**src/rtl/decode_stage.sv**
```systemverilog
// Purpose : registered RV32I/RV64I decode: format class, write enable, register fields, sign-extended immediate, illegal flag and count.
// Latency : 1 cycle from an accepted in_valid/in_ready beat to out_valid.
// Backpres: in_ready = !out_valid || out_ready; a stalled bundle holds stable, and flush drops it and blocks capture that cycle.
//
// Ports:
//   clk, rst_n            clock (rising edge), synchronous active-low reset
//   flush                 drop the held bundle; no capture this cycle
//   in_valid/in_ready     fetch-side handshake; in_instr (32b), in_pc (XLEN)
//   out_valid/out_ready   execute-side handshake
//   out_pc, out_fmt, out_writereg, out_rd, out_rs1, out_rs2,
//   out_funct3, out_funct7, out_imm, out_illegal   registered decode bundle
//   illegal_count         saturating count of captured illegal instructions
module decode_stage #(
  parameter int XLEN     = 32,
  parameter bit ENABLE_M = 1'b0,
  parameter int CNT_W    = 16
) (
  input  logic             clk,
  input  logic             rst_n,
  input  logic             flush,
  input  logic             in_valid,
  output logic             in_ready,
  input  logic [31:0]      in_instr,
  input  logic [XLEN-1:0]  in_pc,
  output logic             out_valid,
  input  logic             out_ready,
  output logic [XLEN-1:0]  out_pc,
  output logic [3:0]       out_fmt,
  output logic             out_writereg,
  output logic [4:0]       out_rd,
  output logic [4:0]       out_rs1,
  output logic [4:0]       out_rs2,
  output logic [2:0]       out_funct3,
  output logic [6:0]       out_funct7,
  output logic [XLEN-1:0]  out_imm,
  output logic             out_illegal,
  output logic [CNT_W-1:0] illegal_count
);

  // Bit 3 of the format code doubles as the register-write enable.
  localparam logic [3:0] FMT_R   = 4'b1000;
  localparam logic [3:0] FMT_I   = 4'b1001;
  localparam logic [3:0] FMT_U   = 4'b1010;
  localparam logic [3:0] FMT_J   = 4'b1011;
  localparam logic [3:0] FMT_S   = 4'b0100;
  localparam logic [3:0] FMT_B   = 4'b0101;
  localparam logic [3:0] FMT_ILL = 4'b0000;

  localparam logic [CNT_W-1:0] CNT_MAX = {CNT_W{1'b1}};

  logic [6:0]      opcode;
  logic [6:0]      funct7;
  logic            r_legal;
  logic [3:0]      fmt_d;
  logic [31:0]     imm32;
  logic [XLEN-1:0] imm_d;
  logic            illegal_d;
  logic            capture;

  assign opcode = in_instr[6:0];
  assign funct7 = in_instr[31:25];

  // Base ALU ops use funct7 0000000 / 0100000; 0000001 is the M-extension group.
  assign r_legal = (funct7 == 7'b0000000) || (funct7 == 7'b0100000) ||
                   (ENABLE_M && (funct7 == 7'b0000001));

  // Immediates are built at 32 bits and sign-extended to XLEN afterwards,
  // so one set of concatenations serves both RV32 and RV64.
  always_comb begin
    fmt_d = FMT_ILL;
    imm32 = '0;
    case (opcode)
      7'b0110111, 7'b0010111: begin
        fmt_d = FMT_U;
        imm32 = {in_instr[31:12], 12'b0};
      end
      7'b1101111: begin
        fmt_d = FMT_J;
        imm32 = {{11{in_instr[31]}}, in_instr[31], in_instr[19:12],
                 in_instr[20], in_instr[30:21], 1'b0};
      end
      7'b1100111, 7'b0000011, 7'b0010011: begin
        fmt_d = FMT_I;
        imm32 = {{20{in_instr[31]}}, in_instr[31:20]};
      end
      7'b1100011: begin
        fmt_d = FMT_B;
        imm32 = {{19{in_instr[31]}}, in_instr[31], in_instr[7],
                 in_instr[30:25], in_instr[11:8], 1'b0};
      end
      7'b0100011: begin
        fmt_d = FMT_S;
        imm32 = {{20{in_instr[31]}}, in_instr[31:25], in_instr[11:7]};
      end
      7'b0110011: begin
        fmt_d = r_legal ? FMT_R : FMT_ILL;
      end
      default: begin
        fmt_d = FMT_ILL;
      end
    endcase
  end

  assign imm_d     = XLEN'($signed(imm32));
  assign illegal_d = (fmt_d == FMT_ILL);

  assign in_ready     = !out_valid || out_ready;
  assign capture      = in_valid && in_ready && !flush;
  assign out_writereg = out_fmt[3];

  always_ff @(posedge clk) begin
    if (!rst_n) begin
      out_valid     <= 1'b0;
      out_pc        <= '0;
      out_fmt       <= FMT_ILL;
      out_rd        <= '0;
      out_rs1       <= '0;
      out_rs2       <= '0;
      out_funct3    <= '0;
      out_funct7    <= '0;
      out_imm       <= '0;
      out_illegal   <= 1'b0;
      illegal_count <= '0;
    end else begin
      if (capture) begin
        // A drain and a capture on the same edge simply overwrite: no bubble.
        out_valid   <= 1'b1;
        out_pc      <= in_pc;
        out_fmt     <= fmt_d;
        out_rd      <= in_instr[11:7];
        out_rs1     <= in_instr[19:15];
        out_rs2     <= in_instr[24:20];
        out_funct3  <= in_instr[14:12];
        out_funct7  <= in_instr[31:25];
        out_imm     <= imm_d;
        out_illegal <= illegal_d;
      end else if (flush || out_ready) begin
        out_valid <= 1'b0;
      end

      if (capture && illegal_d && (illegal_count != CNT_MAX)) begin
        illegal_count <= illegal_count + CNT_W'(1);
      end
    end
  end

endmodule

```
**config.mk**
```make
export PLATFORM = ihp-sg13g2
export DESIGN_NAME = decode_stage
export DESIGN_NICKNAME = d
export VERILOG_FILES = /design/src/rtl/decode_stage.sv
export SDC_FILE = /design/constraint.sdc
export NUM_CORES = 1
export LEC_CHECK = 0
export BUFFER_PORTS_ARGS = -buffer_cell sg13g2_buf_2
export CORE_MARGIN = 18
export CORE_UTILIZATION = 48
export DETAILED_ROUTE_END_ITERATION = 8
export PLACE_DENSITY = 0.76
export SLEW_MARGIN = 20
export SYNTH_ARGS = -nofsm -noshare
export SYNTH_HDL_FRONTEND = slang
export SYNTH_SLANG_ARGS = --single-unit
```
**constraint.sdc**
```tcl
create_clock -name clk -period 1.57 [get_ports clk]
set_clock_uncertainty 0.05 [all_clocks]
set_input_delay 0.0785 -clock clk [delete_from_list [all_inputs] [get_ports clk]]
set_output_delay 0.0785 -clock clk [all_outputs]
set_load 0.005 [all_outputs]
```
# Word level (Yosys, flattened, before mapping)
# Index checks and enable logic that the tools add are counted.
# totals
ff_bits,111
in_bits,69
out_inout_bits,113
wordCells,42
# classes
add_sub_neg,1
eq_ne,11
mux,5
reduce_logical,14
# ops
cell,n
32-bit one-hot mux with 5 select lines,1
7-bit by 6-bit == test with 1-bit output (second input constant),4
4-bit one-hot mux with 6 select lines,1
7-bit == test (second input constant),3
16-bit by 1-bit adder with 16-bit output (second input constant),1
16-bit != test (second input constant),1
7-bit by 5-bit == test with 1-bit output (second input constant),2
7-bit by 2-bit == test with 1-bit output (second input constant),1
7-bit zero test,1
1-bit logical AND,4
4-bit zero test,1
4-bit two-way mux,1
1-bit logical OR,3
3-bit OR reduction,1
1-bit zero test,2
1-bit two-way mux,2
2-bit nonzero test,1
2-bit OR reduction,1

# Depth between registers and ports, before layout
# Gate-level depths: netlist (run 1).
# logic_depth
depth_word,7
depth_mapped,10
depth_no_buf,6

# Worst setup path before layout (run 1)
# No wires, ideal clock.
# synth_timing
path_type,flip-flop to flip-flop
start,register illegal_count[2]
end,register illegal_count[14]
setup_time_ns,0.122
arrival_time_ns,1.044
t_required_ns,1.398
slack_ns,0.355
stages_incl_launch_ff,6
n_path_buf,0
period_less_slack_ns,1.215
path_cell_list,dfrbpq_1 > nand3_1 > nor4_2 > nand4_1 > nor3_2 > mux2_1
# synth_between
elab_chain_len,2
elab_cells_between_ends,3
classes_between,add/sub (1); eq/ne (1); reduce/logical (1)
# synth_rtl
element,line_no,source
"start, declared",37,output logic [CNT_W-1:0] illegal_count
"start signal, assigned",142,illegal_count <= illegal_count + CNT_W'(1);
"parallel branches: the longest is 2 deep, another holds 16-bit by 1-bit adder with 16-bit output",n/a,
# Parallel ways; which one is timed is not known.
# A chain may end at the register's enable or synchronous reset.

# Final worst setup path (run 1)
# layout_timing
start,input flush
end,register illegal_count[8]
# layout_between
elab_chain_len,4
# layout_rtl
element,line_no,source
"start, declared",20,"input logic flush,"
1-bit zero test,108,assign capture = in_valid && in_ready && !flush;
1-bit logical AND,108,
1-bit logical AND (2 in series),141,if (capture && illegal_d && (illegal_count != CNT_MAX)) begin
# No other way between the ends.

==> results of run 1 <==
placed cells by master (no fill, tap or decap), drive strengths merged:
master | netlist | routed
or3 | 2 | 2
a21o | 10 | 10
nand2 | 95 | 95
nor3 | 14 | 14
a221oi | 12 | 12
or2 | 5 | 5
nor4 | 14 | 14
nand2b | 2 | 2
dfrbpq | 111 | 111
inv | 12 | 13
nor2 | 47 | 47
a22oi | 15 | 15
tiehi | 1 | 111
and3 | 2 | 2
nand3b | 3 | 3
or4 | 2 | 2
and2 | 43 | 43
nor2b | 3 | 3
o21ai | 17 | 17
nand4 | 7 | 7
dlygate4sd3 | 0 | 51
mux2 | 19 | 19
buf | 50 | 257
nand3 | 8 | 8
a21oi | 67 | 67
state kept, by name, indices dropped and copies added (netlist names):
signal / flops
illegal_count: 16
out_fmt: 4
out_funct3: 3
out_funct7: 7
out_illegal: 1
out_imm: 32
out_pc: 32
out_rd: 5
out_rs1: 5
out_rs2: 5
out_valid: 1
worst register-to-register path, stage by stage (launching register included):
cell and delay, ns:
sg13g2_dfrbpq_1 0.18, sg13g2_nor2b_1 0.09, sg13g2_nor2_1 0.10, sg13g2_nand3b_1 0.31, sg13g2_buf_4 0.19, sg13g2_nor4_2 0.18
sg13g2_mux2_1 0.21
layout make-up:
class                           count  area share, %
Inverter                           12          0.477
Clock buffer                       17           5.47
Multi-Input combinational cell    387           27.1
Clock inverter                      1         0.0398
Tie cell                          111           5.88
Timing Repair Buffer              291           21.3
Sequential cell                   111           39.7
power breakdown:
part | switching (uW) | internal, uW | total, uW
clock | 779 | 1530 | 2310
combinational | 248 | 231 | 479
sequential | 31.4 | 3940 | 3970
cell families (layout without fill, tap and decap cells):
logic type / after synthesis / after routing / synth area share [%]
AO/OA/AOI/OAI: 121 / 121 / 12.6
buffers and inverters: 62 / 321 / 5.73
flip-flops: 111 / 111 / 56.0
multiplexers: 19 / 19 / 3.55
other: 1 / 111 / 0.0747
AND/OR/NAND/NOR: 247 / 247 / 22.0
through the flow:
stage | setup slack [ns] | cell area (sq um)
floorplan | 0.355 | 10500
global placement | 0.189 | 12100
detailed placement | 0.129 | 12100
CTS | 0.134 | 13700
global route | 0.0153 | 13700
finish | 0.101 | 13700
worst paths after layout:
| kind | endpoint | slack [ns] | cells past startpoint |
|---|---|---|---|
| worst max-delay path | illegal_count[8] | 0.10 | 8 |
| worst min-delay path | out_funct7[6] | 0.02 | 3 |
| worst max register to register | illegal_count[8] | 0.15 | 6 |
| worst min register to register | out_pc[16] | 0.25 | 2 |
timing repair:
item                       CTS  global route
hold buffers                51             0
resized for setup            0             1
setup endpoints to repair    0             5
hold endpoints to repair    50             0
metal layers:
layer,vias to the layer above,share of wire (%)
Metal4,0,3.9
Metal1,2631,-
Metal2,2350,56
Metal3,160,41
Metal5,-,0
==> qor.log, run 1 <==
[timing] Pins Over Slew Limit 0
[global_routing] Metal3 track demand over resource in global routing 14.6%
[yosys] cell area after synthesis 0.00971 sq mm
[critical_path] startpoint types input port
[timing] Max-slew headroom 82.2%
[yosys] gate count after technology mapping 561
[clock_tree] CTS root buffer sg13g2_buf_8
[pwr] Worst VDD drop 6.06 mV
[critical_path] Slowest-stage cell, CP sg13g2_dlygate4sd3_1
[global_routing] first-pass GRT wire length 37100 um
[finish] share of post-route cells with drive strength above 1 22.7%
[routing] number of design-rule violations left by the first detailed-router iteration 389
[floorplan] core region area 0.0198 sq mm
[timing] setup repair after global routing missed its margin false
[yosys] synth cell count leaders sg13g2_dfrbpq_1, sg13g2_nand2_1, sg13g2_a21oi_1, sg13g2_nor2_1, sg13g2_and2_1
[routing] routed wire length on Metal3 9880 um
[finish] end-of-flow core utilization 69.1%
[timing] slew of the pin with the lowest slew margin 0.446 ns
[critical_path] Critical R2R Launch out_valid
[critical_path] CP Class in2reg
[critical_path] Buffers & Inverters on Critical Path 3
[critical_path] cells traversed along the worst timing path dlygate4sd3_1 -> buf_2 -> nand2b_1 -> nor2_1 -> nand3b_1 -> buf_4 -> nor4_2 -> mux2_1
[yosys] mean area per synthesized cell 17.3 sq um
[yosys] Netlist cell types 31
[routing] number of detailed-route iterations in the first pass 4
[floorplan] initial standard-cell utilization of the core 49.1%
[timing] smallest hold slack 0.0177 ns
[yosys] most numerous cell in the Yosys netlist sg13g2_dfrbpq_1
[floorplan] Top Ports 182
[yosys] share of the yosys chip area belonging to registers 56.0%
[finish] final instance count without filler cells 930
[critical_path] source of the critical timing path flush
[global_routing] vias in the first global route 5270
[finish] FF+latch area 0.00544 sq mm
[floorplan] Site Rows 37
[clock_tree] number of sinks handled by clock tree synthesis 111
[timing] post-route minimum period 1.47 ns
[routing] routed via count 5141
[routing] number of design rule violations left after detail routing 0
[place] final weighted congestion in routability-driven placement 0.582
[timing] number of max-fanout violations in the final report 1
[global_routing] Metal4 usage 0.314%
[routing] total wire length 24400 um
[timing] number of endpoints failing setup at the final stage 0
[finish] footprint of the multi-input gates 0.00371 sq mm
[critical_path] worst-path fanout max 8
[floorplan] horizontal extent of the die 178 um
[yosys] flop and latch count out of synthesis 111
[critical_path] endpoint type of the worst setup path flip-flop
[yosys] commonest register cell after synthesis sg13g2_dfrbpq_1
[place] total of buffers placed on input and output ports 181
[yosys] most area-consuming cells after synthesis sg13g2_dfrbpq_1, sg13g2_nand2_1, sg13g2_a21oi_1
[pwr] Final Total Pwr 6750 uW
[timing] final hold violations 0
[critical_path] Largest delay share family, worst path simple AND/OR/NAND/NOR gates
[run_status] failing checks max-fanout violations
[min_path] start point of the worst hold path in_valid
[critical_path] critical path data required time 1.69 ns
[place] half-perimeter wire length of the detailed placement result 19000 um
[yosys] cell taking the most area after synthesis sg13g2_dfrbpq_1
[critical_path] Crit path arrival time 1.59 ns
[clock_tree] buffer levels on the longest clock path 2
[routing] amount of wire on Metal4 after detailed routing 961 um
[clock_tree] Worst-path clk slew 0.03 ns
[run_status] result of the run finished with violations
[floorplan] overall die area 0.0318 sq mm
[yosys] portion of synthesized cell area occupied by the leading cell type 56.0%
[routing] count of antenna-violating nets left after detailed routing 0
[routing] Routed Metal2 length 13500 um
[global_routing] GR Overflow Total 0
[finish] area added between synthesis and finish 40.9%
[timing] final period utilization 93.6%
[pwr] cell area power density 493 mW/mm^2
[clock_tree] Num CTS Buffers 17
[finish] fin nets 1000
[routing] average wire per standard cell 26.2 um
[clock_tree] clock latency of the later-clocked register in the worst-skew pair 0.29 ns
[critical_path] Largest stage delay, worst path 0.36 ns
[clock_tree] Clock H-tree levels 4
[place] total placed cells including tap cells 861
[floorplan] tap cells 0
[global_routing] global-route usage over all layers 10.4%
[timing] maximum clock frequency 681 MHz
[global_routing] number of antenna violations at the first check in global routing 0
[clock_tree] TritonCTS clock tree built
[yosys] count of synthesis-stage warnings from yosys 1
[finish] fill cell total of the finished layout 949
[min_path] Tightest Hold Check Type in2reg
[finish] number of antenna cells inserted 0
[clock_tree] post-CTS setup buffer count 0
[floorplan] overall die height 178 um
[pwr] Leak Pwr 0.477 uW
[global_routing] maximum number of pins on one net before global-route repair 17
[routing] average via count per standard cell 5.53
[global_routing] global routing Metal2 resource utilization 28.2%
[flow_run] max cap viols 0
[timing] Total Negative Setup Slacks 0 ns
[global_routing] most used routing layer in global routing Metal2
Power figures use the tool's default switching activity.
==> run 2: changes to the inputs <==
GPL_TIMING_DRIVEN = 0   (was unset)
SLEW_MARGIN = unset   (was 20)
==> qor.log, run 2 (synthesized netlist as in run 1, its figures left out) <==
[finish] fill cell total of the finished layout 902
[timing] smallest hold slack 0.0227 ns
[routing] average wire per standard cell 26.6 um
[timing] maximum clock frequency 669 MHz
[floorplan] overall die area 0.0318 sq mm
[flow_run] max cap viols 0
[clock_tree] Clock H-tree levels 4
[routing] routed via count 5346
[finish] largest registers in the final layout out_imm: 32 flops, out_pc: 32 flops, illegal_count: 16 flops
[critical_path] critical path data required time 1.70 ns
[pwr] Worst VDD drop 7.30 mV
[routing] number of design-rule violations left by the first detailed-router iteration 247
[routing] total wire length 25400 um
[clock_tree] Worst-path clk slew 0.03 ns
[floorplan] horizontal extent of the die 178 um
[clock_tree] Num CTS Buffers 17
[timing] Pins Over Slew Limit 0
[run_status] failing checks max-fanout violations
[clock_tree] TritonCTS clock tree built
[routing] number of design rule violations left after detail routing 0
[routing] count of antenna-violating nets left after detailed routing 0
[timing] final hold violations 0
[floorplan] initial standard-cell utilization of the core 49.1%
[critical_path] worst-path fanout max 8
[floorplan] Top Ports 182
[finish] most common cell after layout, fill and taps aside sg13g2_buf_2
[timing] number of max-fanout violations in the final report 1
[critical_path] endpoint type of the worst setup path flip-flop
[global_routing] GR Overflow Total 0
[finish] area added between synthesis and finish 44.5%
[pwr] cell area power density 484 mW/mm^2
[min_path] Tightest Hold Check Type in2reg
[clock_tree] clock latency of the later-clocked register in the worst-skew pair 0.30 ns
[global_routing] number of antenna violations at the first check in global routing 0
[clock_tree] buffer levels on the longest clock path 2
[global_routing] vias in the first global route 5358
[timing] number of endpoints failing setup at the final stage 0
[pwr] Final Total Pwr 6800 uW
[run_status] result of the run finished with violations
[floorplan] overall die height 178 um
[critical_path] startpoint types input port
[routing] average via count per standard cell 5.59
[global_routing] first-pass GRT wire length 37800 um
[pwr] Leak Pwr 0.464 uW
[finish] share of post-route cells with drive strength above 1 24.6%
[place] instance area after placement 0.0124 sq mm
[finish] most frequent cells in the layout sg13g2_buf_2, sg13g2_dfrbpq_1, sg13g2_tiehi, sg13g2_nand2_1, sg13g2_a21oi_1
[clock_tree] number of sinks handled by clock tree synthesis 111
[timing] setup repair after global routing missed its margin false
[timing] final period utilization 95.2%
[clock_tree] CTS root buffer sg13g2_buf_8
[timing] post-route minimum period 1.49 ns
[finish] design area 0.0140 sq mm
[global_routing] global-route usage over all layers 10.6%
[critical_path] Crit path arrival time 1.62 ns
[finish] end-of-flow core utilization 70.9%
[timing] slew of the pin with the lowest slew margin 0.361 ns
[timing] Max-slew headroom 85.6%
[finish] fin nets 1026
[place] total of buffers placed on input and output ports 178
[routing] number of detailed-route iterations in the first pass 5
[place] final weighted congestion in routability-driven placement 0.587
[floorplan] Site Rows 37
[finish] number of antenna cells inserted 0
[timing] Total Negative Setup Slacks 0 ns
[place] half-perimeter wire length of the detailed placement result 20200 um
[critical_path] CP Class in2reg
[floorplan] core region area 0.0198 sq mm
[floorplan] tap cells 0
[global_routing] maximum number of pins on one net before global-route repair 17
## run 2: area by class of cell
cell class                      instances  area, sq um  share of cell area [%]
Sequential cell                       111         5440                    38.7
Timing Repair Buffer                  267         2750                    19.6
Multi-Input combinational cell        387         3730                    26.6
Inverter                               12         65.3                   0.465
Tie cell                              111          806                    5.74
Clock inverter                          1         5.44                  0.0388
Buffer                                 50          492                    3.50
Clock buffer                           17          749                    5.34
## run 2: metal layers
| layer | up-vias | global-route usage [%] | wire length [um] |
|---|---|---|---|
| Metal1 | 2685 | - | - |
| Metal2 | 2462 | 27.8 | 13600 |
| Metal3 | 195 | 15.7 | 10600 |
| Metal4 | 4 | 0.442 | 1150 |
| Metal5 | - | 0.0674 | 51 |
## run 2: worst max-delay path, cell delays in order
cell	delay (ns)
sg13g2_dlygate4sd3_1	0.36
sg13g2_buf_2	0.11
sg13g2_or4_1	0.25
sg13g2_o21ai_1	0.12
sg13g2_and2_1	0.11
sg13g2_buf_2	0.12
sg13g2_buf_2	0.11
sg13g2_buf_2	0.14
sg13g2_nor3_1	0.08
sg13g2_mux2_1	0.14
## run 2: worst paths after layout
path                                   start                 to  slack [ns]  depth (start not counted)
worst min register to register    out_pc[16]         out_pc[16]        0.25                          2
worst min-delay path            in_instr[28]      out_funct7[3]        0.02                          4
worst max register to register     out_valid   illegal_count[1]        0.14                          9
worst max-delay path            in_instr[31]  illegal_count[11]        0.08                         10
## run 2: report_power, final
group / internal, uW / switching, uW
Clock: 1530 / 790
Combinational: 253 / 263
Sequential: 3940 / 30.5
Total: 5710 / 1080
## run 2: repair_timing
item	in CTS	in global routing
setup endpoints to repair	20	48
hold buffers	51	1
resized for setup	1	10
hold endpoints to repair	50	1
setup buffers	0	2
pin swaps	0	1
## run 2: metrics by stage
step | setup slack, ns | instances
2_1_floorplan | 0.355 | 671
3_3_place_gp | 0.212 | 849
3_5_place_dp | -0.0424 | 884
4_1_cts | 0.0348 | 953
5_1_grt | 0.0143 | 956
6_report | 0.0758 | 956
==> run 3: changes to the inputs <==
CORE_MARGIN = 20   (was 18)
==> qor.log, run 3 (synthesized netlist as in run 1, its figures left out) <==
[run_status] result of the run finished with violations
[run_status] failing checks max-fanout violations
[timing] post-route minimum period 1.50 ns
[timing] Max-slew headroom 85.1%
[critical_path] Largest stage delay, worst path 0.37 ns
[global_routing] vias in the first global route 5315
[clock_tree] number of sinks handled by clock tree synthesis 111
[timing] Total Negative Setup Slacks 0 ns
[pwr] Leak Pwr 0.441 uW
[timing] setup repair after global routing missed its margin false
[timing] maximum clock frequency 668 MHz
[clock_tree] clock latency of the later-clocked register in the worst-skew pair 0.30 ns
[clock_tree] Num CTS Buffers 17
[critical_path] worst-path fanout max 8
[timing] final period utilization 95.4%
[routing] routed via count 5374
[global_routing] GR Overflow Total 0
[critical_path] cells traversed along the worst timing path dlygate4sd3_1 -> buf_2 -> or4_1 -> o21ai_1 -> and2_1 -> buf_2 -> buf_2 -> buf_2 -> nor3_1 -> mux2_1
[timing] slew of the pin with the lowest slew margin 0.373 ns
[critical_path] CP Class in2reg
[floorplan] Top Ports 182
[place] total of buffers placed on input and output ports 178
[pwr] share of total power in sequential cells 58.0%
[floorplan] Site Rows 36
[min_path] Tightest Hold Check Type in2reg
[clock_tree] CTS root buffer sg13g2_buf_8
[place] half-perimeter wire length of the detailed placement result 20600 um
[pwr] internal power 5710 uW
[routing] average via count per standard cell 5.63
[place] total placed cells including tap cells 884
[routing] total wire length 27300 um
[timing] number of endpoints failing setup at the final stage 0
[global_routing] global-route usage over all layers 10.8%
[global_routing] first-pass GRT wire length 40000 um
[floorplan] core region area 0.0193 sq mm
[clock_tree] Worst-path clk slew 0.03 ns
[pwr] Logic pwr share 7.7%
[pwr] Worst VDD drop 14.8 mV
[global_routing] number of antenna violations at the first check in global routing 0
[routing] number of design rule violations left after detail routing 0
[routing] average wire per standard cell 28.7 um
[place] final weighted congestion in routability-driven placement 0.597
[pwr] Switching Share 16.4%
[clock_tree] Clock H-tree levels 4
[floorplan] tap cells 0
[finish] final instance count without filler cells 954
[critical_path] endpoint type of the worst setup path flip-flop
[pwr] Final Total Pwr 6830 uW
[critical_path] Buffers & Inverters on Critical Path 5
[timing] final hold violations 0
[critical_path] Slowest-stage cell, CP sg13g2_dlygate4sd3_1
[floorplan] horizontal extent of the die 182 um
[routing] number of design-rule violations left by the first detailed-router iteration 328
[finish] most common cell after layout, fill and taps aside sg13g2_buf_2
[clock_tree] TritonCTS clock tree built
[finish] largest registers in the final layout out_imm: 32 flops, out_pc: 32 flops, illegal_count: 16 flops
[pwr] Sw Pwr 1120 uW
[critical_path] startpoint types input port
[floorplan] initial standard-cell utilization of the core 50.2%
[pwr] cell area power density 488 mW/mm^2
[critical_path] cell type with the highest occurrence count on the critical path sg13g2_buf_2
[pwr] proportion of power drawn by the clock network 34.3%
[floorplan] overall die area 0.0332 sq mm
[finish] share of post-route cells with drive strength above 1 24.5%
[critical_path] Largest delay share family, worst path buffers and inverters
[finish] fill cell total of the finished layout 851
[clock_tree] buffer levels on the longest clock path 2
[global_routing] maximum number of pins on one net before global-route repair 17
[finish] fin nets 1024
[routing] number of detailed-route iterations in the first pass 5
[finish] most frequent cells in the layout sg13g2_buf_2, sg13g2_dfrbpq_1, sg13g2_tiehi, sg13g2_nand2_1, sg13g2_a21oi_1
[critical_path] critical path data required time 1.71 ns
[timing] Pins Over Slew Limit 0
[floorplan] overall die height 182 um
[flow_run] max cap viols 0
[finish] number of antenna cells inserted 0
[routing] count of antenna-violating nets left after detailed routing 0
[finish] area added between synthesis and finish 44.1%
[timing] number of max-fanout violations in the final report 1
[critical_path] Crit path arrival time 1.63 ns
## run 3: cell types whose count changed in the layout (fill, tap and decap cells not counted)
| cell | before | now |
|---|---|---|
| sg13g2_nor2b_2 | 1 | 0 |
| sg13g2_buf_1 | 59 | 58 |
| sg13g2_buf_2 | 199 | 200 |
| sg13g2_nor3_2 | 4 | 3 |
| sg13g2_nor3_1 | 10 | 11 |
| sg13g2_nor2b_1 | 2 | 3 |
| sg13g2_dlygate4sd3_1 | 52 | 50 |
## run 3: layout make-up
class	instances	area [sq um]	area share, %
clock buffer	17	749	5.35
inverter	12	65.3	0.467
timing repair buffer	265	2720	19.4
multi-input combinational	387	3720	26.6
clock inverter	1	5.44	0.0389
tie	111	806	5.76
sequential	111	5440	38.9
buffer	50	492	3.51
## run 3: through the flow
step           hold WS [ns]  utilization [%]  area [sq um]  setup slack [ns]
6_report             0.0136             72.4         14000            0.0720
5_1_grt              0.0125             72.4         14000           0.00352
4_1_cts             0.00379             72.2         14000            0.0238
3_5_place_dp          0.173             64.0         12400           -0.0734
3_3_place_gp          0.165             62.7         12100             0.177
2_1_floorplan        0.0872                -         10500             0.355
## run 3: power by group through the flow
stage               Sequential, uW  Clock [uW]  Combinational [uW]
detailed placement            4000           0                 425
CTS                           3960        2360                 506
global route                  3970        2460                 570
floorplan                     4000           0                 201
finish                        3970        2340                 523
global placement              4000           0                 394
## run 3: worst register-to-register path: cells and delay by family, from the launching register on
family                 cells  stage delay, ns
DFF                        1            0.19
and+or+nand+nor            3            0.28
AOI/OAI and AO/OA          1            0.13
buffers and inverters      6            0.66
## run 3: repair_timing
item,in CTS,in global routing
endpoints found under the setup margin,5,52
setup buffers,0,2
resized for setup,1,8
pin swaps,0,2
gates cloned,0,0
hold buffers,50,0
hold endpoints to repair,52,0
## run 3: path summary, 6_finish.rpt
check	startpoint	depth (start not counted)	slack [ns]	end
worst min-delay path	in_instr[27]	4	0.01	out_funct7[2]
worst max-delay path	in_instr[31]	10	0.07	illegal_count[0]
worst min register to register	out_pc[19]	2	0.25	out_pc[19]
worst max register to register	out_valid	10	0.12	out_pc[20]
## run 3: layer usage
layer	wire [um]	track usage, %	share of wire, %	up-vias
Metal2	14600	28.4	54	2498
Metal5	0	0	0	-
Metal1	-	-	-	2682
Metal4	1050	0.135	3.9	0
Metal3	11600	16.2	43	194
